## src/rtl/cache_pkg.sv

```systemverilog
// Shared types and widths for the set-associative write-back cache.
package cache_pkg;

    localparam int unsigned LINE_W = 128;
    localparam int unsigned WORD_W = 32;

    typedef enum logic [1:0] {
        IDLE   = 2'd0,
        WB     = 2'd1,
        REFILL = 2'd2
    } cache_state_e;

endpackage

```

## src/rtl/cache_plru.sv

```systemverilog
// Per-set replacement state: 1-bit LRU for 2 ways, 3-bit tree pseudo-LRU for 4 ways.
// Victim is the lowest-numbered invalid way, otherwise the least-recently-used way.
module cache_plru #(
    parameter int unsigned WAYS = 2
) (
    input  logic                     i_clk,
    input  logic                     i_rst_n,
    input  logic                     i_update,
    input  logic [$clog2(WAYS)-1:0]  i_way,
    input  logic [WAYS-1:0]          i_valid,
    output logic [$clog2(WAYS)-1:0]  o_victim
);

    localparam int unsigned WAY_W = $clog2(WAYS);

    logic [WAY_W-1:0] w_lru_way;

    generate
        if (WAYS == 4) begin : g_tree
            // Each tree bit points at the less-recently-used half below it.
            logic [2:0] r_tree;

            always_ff @(posedge i_clk or negedge i_rst_n) begin
                if (!i_rst_n) begin
                    r_tree <= '0;
                end else if (i_update) begin
                    r_tree[0] <= ~i_way[1];
                    if (i_way[1]) begin
                        r_tree[2] <= ~i_way[0];
                    end else begin
                        r_tree[1] <= ~i_way[0];
                    end
                end
            end

            assign w_lru_way = r_tree[0] ? {1'b1, r_tree[2]} : {1'b0, r_tree[1]};
        end else begin : g_bit
            logic r_lru;

            always_ff @(posedge i_clk or negedge i_rst_n) begin
                if (!i_rst_n) begin
                    r_lru <= 1'b0;
                end else if (i_update) begin
                    r_lru <= ~i_way[0];
                end
            end

            assign w_lru_way = r_lru;
        end
    endgenerate

    always_comb begin
        o_victim = w_lru_way;
        for (int w = int'(WAYS) - 1; w >= 0; w--) begin
            if (!i_valid[w]) begin
                o_victim = WAY_W'(w);
            end
        end
    end

endmodule

```

## src/rtl/assoc_cache.sv

```systemverilog
// Set-associative write-back, write-allocate cache with 4-word lines.
// Optional hit/miss counters are enabled by defining ASSOC_CACHE_STATS_EN.
module assoc_cache
    import cache_pkg::*;
#(
    parameter int unsigned WAYS   = 2,
    parameter int unsigned SETS   = 4,
    parameter int unsigned ADDR_W = 30
) (
    input  logic              clk,
    input  logic              proc_reset_n,
    input  logic              proc_read,
    input  logic              proc_write,
    input  logic [ADDR_W-1:0] proc_addr,
    input  logic [WORD_W-1:0] proc_wdata,
    output logic              proc_stall,
    output logic [WORD_W-1:0] proc_rdata,
    output logic              mem_read,
    output logic              mem_write,
    output logic [ADDR_W-3:0] mem_addr,
    input  logic [LINE_W-1:0] mem_rdata,
    output logic [LINE_W-1:0] mem_wdata,
    input  logic              mem_ready
`ifdef ASSOC_CACHE_STATS_EN
    ,
    output logic [31:0]       stat_hit,
    output logic [31:0]       stat_miss
`endif
);

    localparam int unsigned WAY_W = $clog2(WAYS);
    localparam int unsigned IDX_W = $clog2(SETS);
    localparam int unsigned TAG_W = ADDR_W - 2 - IDX_W;

    cache_state_e                r_state;
    logic [SETS-1:0][WAYS-1:0]   r_valid;
    logic [SETS-1:0][WAYS-1:0]   r_dirty;
    logic [TAG_W-1:0]            r_tag  [SETS][WAYS];
    logic [LINE_W-1:0]           r_data [SETS][WAYS];
    logic [WAY_W-1:0]            r_victim;

    logic [TAG_W-1:0]  w_tag;
    logic [IDX_W-1:0]  w_idx;
    logic [6:0]        w_bit;
    logic              w_req;
    logic              w_hit;
    logic [WAY_W-1:0]  w_hit_way;
    logic [WAY_W-1:0]  w_victim_set [SETS];
    logic [WAY_W-1:0]  w_victim;
    logic              w_vic_dirty;
    logic              w_idle_hit;
    logic              w_idle_miss;
    logic              w_wb_done;
    logic              w_rf_done;
    logic              w_lru_upd;
    logic [WAY_W-1:0]  w_lru_way;
    logic [LINE_W-1:0] w_hit_line;
    logic [LINE_W-1:0] w_fill;

    assign w_tag = proc_addr[ADDR_W-1 -: TAG_W];
    assign w_idx = proc_addr[2 +: IDX_W];
    assign w_bit = {proc_addr[1:0], 5'b0};
    assign w_req = proc_read | proc_write;

    always_comb begin
        w_hit     = 1'b0;
        w_hit_way = '0;
        for (int w = 0; w < int'(WAYS); w++) begin
            if (r_valid[w_idx][w] && (r_tag[w_idx][w] == w_tag)) begin
                w_hit     = 1'b1;
                w_hit_way = WAY_W'(w);
            end
        end
    end

    assign w_victim    = w_victim_set[w_idx];
    assign w_vic_dirty = r_valid[w_idx][w_victim] & r_dirty[w_idx][w_victim];
    assign w_idle_hit  = (r_state == IDLE) && w_req && w_hit;
    assign w_idle_miss = (r_state == IDLE) && w_req && !w_hit;
    assign w_wb_done   = (r_state == WB) && mem_ready;
    assign w_rf_done   = (r_state == REFILL) && mem_ready;
    assign w_lru_upd   = w_idle_hit || w_rf_done;
    assign w_lru_way   = (r_state == IDLE) ? w_hit_way : r_victim;
    assign w_hit_line  = r_data[w_idx][w_hit_way];

    // Write misses allocate: the store word is merged into the incoming line.
    always_comb begin
        w_fill = mem_rdata;
        if (proc_write) begin
            w_fill[w_bit +: WORD_W] = proc_wdata;
        end
    end

    for (genvar s = 0; s < SETS; s++) begin : g_set
        cache_plru #(
            .WAYS (WAYS)
        ) u_plru (
            .i_clk    (clk),
            .i_rst_n  (proc_reset_n),
            .i_update (w_lru_upd && (w_idx == IDX_W'(s))),
            .i_way    (w_lru_way),
            .i_valid  (r_valid[s]),
            .o_victim (w_victim_set[s])
        );
    end

    always_ff @(posedge clk or negedge proc_reset_n) begin
        if (!proc_reset_n) begin
            r_state  <= IDLE;
            r_victim <= '0;
        end else begin
            case (r_state)
                IDLE: begin
                    if (w_idle_miss) begin
                        r_victim <= w_victim;
                        r_state  <= w_vic_dirty ? WB : REFILL;
                    end
                end
                WB:      if (mem_ready) r_state <= REFILL;
                REFILL:  if (mem_ready) r_state <= IDLE;
                default: r_state <= IDLE;
            endcase
        end
    end

    always_ff @(posedge clk or negedge proc_reset_n) begin
        if (!proc_reset_n) begin
            r_valid <= '0;
            r_dirty <= '0;
        end else begin
            if (w_idle_hit && proc_write) begin
                r_dirty[w_idx][w_hit_way] <= 1'b1;
            end
            if (w_wb_done) begin
                r_dirty[w_idx][r_victim] <= 1'b0;
            end
            if (w_rf_done) begin
                r_valid[w_idx][r_victim] <= 1'b1;
                r_dirty[w_idx][r_victim] <= proc_write;
            end
        end
    end

    // Tag and data arrays carry no reset; valid bits qualify them.
    always_ff @(posedge clk) begin
        if (w_idle_hit && proc_write) begin
            r_data[w_idx][w_hit_way][w_bit +: WORD_W] <= proc_wdata;
        end
        if (w_rf_done) begin
            r_data[w_idx][r_victim] <= w_fill;
            r_tag[w_idx][r_victim]  <= w_tag;
        end
    end

    always_comb begin
        proc_stall = 1'b0;
        proc_rdata = '0;
        mem_read   = 1'b0;
        mem_write  = 1'b0;
        mem_addr   = '0;
        mem_wdata  = '0;
        if (proc_reset_n) begin
            case (r_state)
                IDLE: begin
                    if (w_req && w_hit) begin
                        if (!proc_write) proc_rdata = w_hit_line[w_bit +: WORD_W];
                    end else if (w_req) begin
                        proc_stall = 1'b1;
                        if (!w_vic_dirty) begin
                            mem_read = 1'b1;
                            mem_addr = proc_addr[ADDR_W-1:2];
                        end
                    end
                end
                WB: begin
                    proc_stall = 1'b1;
                    mem_write  = 1'b1;
                    mem_addr   = {r_tag[w_idx][r_victim], w_idx};
                    mem_wdata  = r_data[w_idx][r_victim];
                end
                REFILL: begin
                    mem_read = 1'b1;
                    mem_addr = proc_addr[ADDR_W-1:2];
                    if (mem_ready) begin
                        if (!proc_write) proc_rdata = mem_rdata[w_bit +: WORD_W];
                    end else begin
                        proc_stall = 1'b1;
                    end
                end
                default: ;
            endcase
        end
    end

`ifdef ASSOC_CACHE_STATS_EN
    logic [31:0] r_stat_hit;
    logic [31:0] r_stat_miss;

    always_ff @(posedge clk or negedge proc_reset_n) begin
        if (!proc_reset_n) begin
            r_stat_hit  <= '0;
            r_stat_miss <= '0;
        end else begin
            if (w_idle_hit && (r_stat_hit != 32'hFFFF_FFFF)) r_stat_hit <= r_stat_hit + 32'd1;
            if (w_idle_miss && (r_stat_miss != 32'hFFFF_FFFF)) r_stat_miss <= r_stat_miss + 32'd1;
        end
    end

    assign stat_hit  = r_stat_hit;
    assign stat_miss = r_stat_miss;
`endif

endmodule

```

## config.mk

```make
export PLATFORM = asap7
export DESIGN_NAME = assoc_cache
export DESIGN_NICKNAME = d
export VERILOG_FILES = /design/src/rtl/cache_pkg.sv /design/src/rtl/cache_plru.sv /design/src/rtl/assoc_cache.sv
export SDC_FILE = /design/constraint.sdc
export NUM_CORES = 2
export LEC_CHECK = 0
export BUFFER_PORTS_ARGS = -buffer_cell BUFx2_ASAP7_75t_R
export CORE_ASPECT_RATIO = 1.4
export CORE_UTILIZATION = 50
export CORNER = TC
export CTS_CLUSTER_DIAMETER = 20
export DETAILED_ROUTE_END_ITERATION = 8
export GPL_TIMING_DRIVEN = 0
export PLACE_DENSITY = 0.69
export REMOVE_ABC_BUFFERS = 1
export SLEW_MARGIN = 10
export SYNTH_ARGS = -nofsm -noshare
export SYNTH_HDL_FRONTEND = slang
export SYNTH_SLANG_ARGS = --single-unit
```

## constraint.sdc

```tcl
# times in ps, capacitances in fF
create_clock -name clk -period 615 [get_ports clk]
set_input_delay 30.75 -clock clk [delete_from_list [all_inputs] [get_ports clk]]
set_output_delay 30.75 -clock clk [all_outputs]
set_load 2 [all_outputs]
```

Word level (Yosys, flattened, before mapping)
Memories as Yosys holds them, arrays and structs flattened.
Cells that the tools add are included.
- register bits: 23
- RAM bits: 1232
- word-level logic and storage cells: 676
- memories kept: 2
- $add $sub $neg: 1
- order comparisons: 12
- equal/unequal tests: 10
- shift-type cells: 4
- muxes and demuxes: 343
- bitwise operators: 266
- reductions and logical operators: 24
- memories (memory ; depth ; bits a word ; read ports ; clocked after Yosys merged registers in ; wr ports ; line ; source):
    r_data ; 4 ; 256 ; 1 ; 0 ; 1 ; assoc_cache.sv:39 ; logic [LINE_W-1:0] r_data [SETS][WAYS];
    r_tag ; 4 ; 52 ; 1 ; 0 ; 1 ; assoc_cache.sv:38 ; logic [TAG_W-1:0] r_tag [SETS][WAYS];
- operator list (cell ; count):
    128-bit 2-to-1 mux ; 11
    256-bit 2-to-1 mux ; 2
    1-bit 2-to-1 mux ; 288
    1-bit bitwise OR ; 257
    128-bit demux with 1-bit select ; 2
    128-bit by 8-bit indexed part select with 32-bit output ; 2
    32-bit 2-to-1 mux ; 5
    128-bit bitwise mux ; 1
    32-bit by 9-bit variable shift with 128-bit output, first input constant ; 1
    32-bit by 9-bit indexed part select with 128-bit output ; 1
    28-bit 2-to-1 mux ; 4
    26-bit 2-to-1 mux ; 4
    28-bit case mux with 3 select lines ; 1
    32-bit case mux with 2 select lines ; 1
    26-bit == test ; 2
    52-bit 2-to-1 mux ; 1
    26-bit demux with 1-bit select ; 1
    8-bit 2-to-1 mux ; 3
    1-bit logical AND ; 18
    2-bit 2-to-1 mux ; 8
    8-bit bitwise OR ; 2
    7-bit negator with 9-bit output ; 1
    8-bit AND ; 1
    2-bit binary-select mux with 2-bit select ; 2
    other kinds (27) ; 41

Logic depth before layout (Yosys ltp)
- depth in word-level cells: 16
- depth in mapped cells: 17
- gate-level depth less buffers: 10

Modules after synthesis
Synthesis repeated with hierarchy kept, for this count alone.
- cell total of the unflattened synthesis: 8054
- area total of the unflattened synthesis: 1003.862 um^2
- by module, submodules not included (module ; instances ; cells each ; area each (um^2)):
    assoc_cache ; 1 ; 8026 ; 1000.655
    cache_plru ; 4 ; 7 ; 0.802

Worst setup path after synthesis
No wires, ideal clock.
- path type: input to output
- start: in proc_addr[2]
- end: out proc_rdata[10]
- arrival: 468.8 ps
- data required time: 584.2 ps
- slack: 115.4 ps
- stages: 16
- path buffers: 6
- cell sequence: BUFx6f BUFx4f BUFx3 AND2x2 AO21x1 AO21x1 AO21x1 OR5x1 OR3x1 BUFx3 OA21x2 BUFx2 BUFx2 AOI22x1 AND4x1 OAI21x1
- longest elaborated chain between the ends: 13
- elaborated cells between the ends (all ways): 21
- those cells by class: eq/ne: 2; shift: 1; mux: 12; bitwise: 1; reduce/logical: 3; memory: 2
- RTL lines (what ; line ; source):
    from (decl) ; assoc_cache.sv:14 ; input logic [ADDR_W-1:0] proc_addr,
    memory read 4 x 52 bit / 2-bit binary-select mux with 2-bit select (equally long branches) ; - ;
    26-bit == test / 2-bit 2-to-1 mux (equally long branches) ; assoc_cache.sv:69 ; if (r_valid[w_idx][w] && (r_tag[w_idx][w] == w_tag)) begin
    1-bit logical AND ; assoc_cache.sv:69 ;
    1-bit 2-to-1 mux ; assoc_cache.sv:69 ;
    1-bit NOT with 2-bit output (implied by the code) ; assoc_cache.sv:84 ; assign w_hit_line = r_data[w_idx][w_hit_way];
    128-bit 2-to-1 mux (implied by the code) (3 in a row) ; assoc_cache.sv:84 ;
    128-bit by 8-bit indexed part select with 32-bit output ; assoc_cache.sv:166 ; if (!proc_write) proc_rdata = w_hit_line[w_bit +: WORD_W];
    32-bit 2-to-1 mux ; assoc_cache.sv:166 ;
    32-bit 2-to-1 mux (*) ; assoc_cache.sv:165 ; if (w_req && w_hit) begin
    32-bit case mux with 2 select lines (*) ; assoc_cache.sv:163 ; case (r_state)
    32-bit 2-to-1 mux (*) ; assoc_cache.sv:162 ; if (proc_reset_n) begin
    to (decl) ; assoc_cache.sv:17 ; output logic [WORD_W-1:0] proc_rdata,
Every way passes the cells marked *; elsewhere a longest branch is shown, timed or not. The select of a mux whose other input is x is not followed.

Worst setup path after layout
- start: in proc_addr[3]
- end: out mem_addr[3]
- longest elaborated chain between the ends: 12
- elaborated cells between the ends (all ways): 29
- those cells by class: eq/ne: 2; mux: 21; bitwise: 2; reduce/logical: 3; memory: 1
- RTL lines (what ; line ; source):
    2-bit NOT with 3-bit output (implied by the code) ; assoc_cache.sv:76 ; assign w_victim = w_victim_set[w_idx];
    1-bit binary-select mux with 2-bit select ; assoc_cache.sv:76 ;
    1-bit 2-to-1 mux (implied by the code) (2 in a row) ; assoc_cache.sv:76 ;
    1-bit 2-to-1 mux (implied by the code) (2 in a row) ; assoc_cache.sv:77 ; assign w_vic_dirty = r_valid[w_idx][w_victim] & r_dirty[w_idx][w_victim];
    1-bit AND ; assoc_cache.sv:77 ;
    28-bit 2-to-1 mux ; assoc_cache.sv:169 ; if (!w_vic_dirty) begin
    28-bit 2-to-1 mux ; assoc_cache.sv:167 ; end else if (w_req) begin
    28-bit 2-to-1 mux ; assoc_cache.sv:165 ;
    28-bit case mux with 3 select lines (*) ; assoc_cache.sv:163 ;
    28-bit 2-to-1 mux (*) ; assoc_cache.sv:162 ;
    to (decl) ; assoc_cache.sv:20 ; output logic [ADDR_W-3:0] mem_addr,
Marked as above.

==> summary.md <==
| Metric | Value |
|---|---|
| DR vias | 85.0k |
| Setup-failing EPs final | 120 |
| 1st-iter DRT viols | 1910 |
| Vias in the first global route | 72.3k |
| Setup ws final | -29.5 ps |
| Clock sink count | 1255 |
| RSZ-0062 raised after global routing | yes |
| Critical path data arrival time | 614 ps |
| Root buffer cell | BUFx16f |
| Die width | 39.9 um |
| Maximum capacitance violations | 0 |
| DP HPWL | 22.7 mm |
| Synth Flop Type | DFFHQNx1 |
| PortBufs | 385 |
| Max-slew violation count | 0 |
| PD cells | 11400 mW/mm^2 |
| WL final | 34.6 mm |
| Worst hold margin | 9.74 ps |
| Final hold vios | 0 |
| Period utilization | 105% |
| Die height | 55.0 um |
| CP peak stage delay | 58 ps |
| Synth Instances | 8085 |
| Power consumption | 13.1 mW |
| First-pass GRT wire length | 47.3 mm |
| Layout Skew | 12.3 ps |
| Min-delay worst type | in -> reg |
| Leak Pwr | 1090 nW |
| Crit-path cells | BUFx8 > BUFx24 > BUFx24 > AND2x6 > AO33x2 > OR3x1 > OR3x1 > AO21x1 > AND2x2 > AO32x2 > BUFx6f > AO32x1 > BUFx2 |
| Achievable Freq | 1550 MHz |
| Placed insts | 8524 |
| Top sig layer | M7 |
| Synth cell types | 45 |
| Outcome | finished with violations |
| CP top delay family | buffers and inverters |
| CTS Buffer Depth | 3 |
| Wl on M2 | 10.1 mm |
| Area of the die | 0.00219 sq mm |
| Final TNS setup | -905 ps |
| Clock Latency Late Sink | 100 ps |
| Drt pass-1 iters | 5 |
| Crit path kind | in -> out |
| CP max FO | 86 |
| Worst-path clk slew | 25 ps |
| Crit path capture type | primary output |
| Startpoint types | input pin |
| Crit path required time | 584 ps |
| Starting density of the core | 50.4% |
| Largest net degree at the start of global routing | 92 |
| Syn Area/Cell | 0.124 sq um |
| Max stage delay cell, worst path | BUFx24 |
| Synth top area cells | DFFHQNx1, OA21x2, NAND2x1 |
| Peak VDD IR | 0.00679 V |
| Cell Area, Synth | 0.00100 sq mm |
| Post-synthesis sequential area ratio | 36.7% |
| Critical path buffer and inverter count | 5 |
| Layout Nets | 8974 |
| H-tree depth | 3 |
| Grt ovf | 0 |
| Wire per inst | 3.71 um |
| Gr usage total | 18.0% |
| Min Tclk post-route | 645 ps |
| Share of post-route cells with drive strength above 1 | 41.5% |
| Seq cells post-synth | 1255 |
| M4 routed WL | 5.79 mm |
| Vias per cell | 9.12 |
| Top cell type's share of synthesized area | 35.8% |
| Post-synth ARST share | 1.83% |
| Routability cong. | 0.583 |
| Post-synthesis to final-layout area growth | 15.3% |
| Ys Warns | 1 |
| Post-Layout Cell Count | 9320 |
| Area of the core | 0.00199 sq mm |
| Slew @ Worst Pin | 301 ps |
| CTS tree | built |
| Cts bufs inserted | 68 |
| Failing checks | negative setup slack |
| Row count | 195 |
| Antenna fix cells | 0 |
| Post-route ant nets | 0 |
| Slew headroom | 6.05% |
| I/O Pins | 386 |
| # DRC | 0 |
| WL M3 | 17.1 mm |
| Setup slack at placement | -279 ps |
| Leading area contributor after synthesis | DFFHQNx1 |
report_power, final:
group | internal (mW) | switching, mW
clock network | 1.22 | 0.921
registers | 4.68 | 0.830
logic | 3.09 | 2.40
synthesized netlist by cell type, types with 88 or more instances:
master    instances
DFFHQNx1       1232
OA21x2         1105
NAND2x1         980
AO21x1          826
INVx1           643
BUFx2           620
OA211x2         582
NOR2x1          293
AOI21x1         287
OR2x2           284
OAI21x1         230
AO32x1          169
AOI22x1         157
OR3x1           149
BUFx3            95
AND2x2           88
sequential cells by signal, summed over array words and instances, names as in the netlist:
register / cells
r_dirty: 8
r_data: 1024
r_valid: 8
g_set.u_plru.g_bit.r_lru: 4
r_state: 2
r_victim: 1
r_tag: 208
stage by stage:
step | utilization [%] | instance area (sq um)
final | 58.1 | 1160
after global placement | 49.5 | 986
after floorplan | - | 944
after CTS | 57.6 | 1150
after global routing | 58.1 | 1160
after detailed placement | 53.1 | 1060
routing by layer:
metal | up-vias | track usage (%)
M1 | 29300 | -
M5 | 43 | 5.14
M7 | - | 0.253
M2 | 46400 | 37.9
M4 | 980 | 6.79
M3 | 8255 | 37.6
M6 | 19 | 0.0141
worst paths after layout:
| kind | start | endpoint | slack [ps] | cells after the start |
|---|---|---|---|---|
| worst max-delay path | proc_addr[3] | mem_addr[3] | -30 | 13 |
| worst min-delay path | mem_rdata[122] | r_data[0][250] | 10 | 4 |
| worst max register to register | r_tag[3][17] | r_data[2][130] | -9 | 14 |
| worst min register to register | r_dirty[5] | r_dirty[5] | 57 | 1 |
| max in group asynchronous | proc_reset_n | r_dirty[3] | 543 | 3 |
| min in group asynchronous | proc_reset_n | g_set[1].u_plru.g_bit.r_lru | 30 | 3 |
placed cells by master, fill, tap and decap left out, types with 35 or more instances in the layout:
| cell type | instances |
|---|---|
| OA21x2 | 1108 |
| OR3x1 | 148 |
| BUFx3 | 92 |
| NAND2x1 | 973 |
| OA211x2 | 582 |
| NOR2x1 | 287 |
| BUFx2 | 912 |
| AND4x1 | 42 |
| AND3x1 | 53 |
| AOI22x1 | 157 |
| AOI21x1 | 287 |
| AND2x2 | 81 |
| INVx1 | 637 |
| BUFx16f | 92 |
| DFFHQNx1 | 1232 |
| AO21x1 | 803 |
| BUFx6f | 171 |
| OAI21x1 | 230 |
| OR2x2 | 283 |
| AO32x1 | 168 |
| BUFx24 | 94 |
| BUFx10 | 53 |
| AO22x1 | 35 |
layout make-up:
| type | count | area [sq um] |
|---|---|---|
| fillers | 9806 | 834 |
| multi-input cells | 5425 | 550 |
| flip-flops and latches | 1255 | 368 |
| repair buffers | 1360 | 158 |
| clock buffers | 102 | 33.2 |
| inverters | 644 | 29.0 |
| well taps | 488 | 14.2 |
| clock inverters | 21 | 3.50 |
| tie cells | 23 | 1.01 |
| repair inverters | 2 | 0.233 |
kinds of logic (layout without fill, tap and decap cells):
family,count (synthesis),count (layout),share of synthesized area (%)
buffers and inverters,1410,2129,8.85
AND/OR/NAND/NOR,1952,1953,17.3
flip-flops,1255,1255,36.7
XOR/XNOR,37,37,0.594
other,1,23,0.00436
AO/OA/AOI/OAI,3430,3435,36.6
worst reg2reg max path, stage delays in order, from the launching register on:
cell      delay, ps
DFFHQNx1         61
NAND2x1          11
OA211x2          36
AO21x2           37
AO22x1           32
OR5x1            46
OR4x2            62
OA211x2          61
AO21x2           43
BUFx12f          23
BUFx16f          45
NAND2x1          44
BUFx10           40
BUFx6f           28
OA21x2           35
timing repair:
item / 4_1_cts / 5_1_grt
setup buffers: 65 / 37
gates cloned: 19 / 13
gates resized for setup: 58 / 59
hold endpoints to repair: 1265 / 0
hold buffers: 539 / 0
setup endpoints to repair: 1086 / 611
pin swaps: 34 / 43
(Power assumes the default switching activity.)
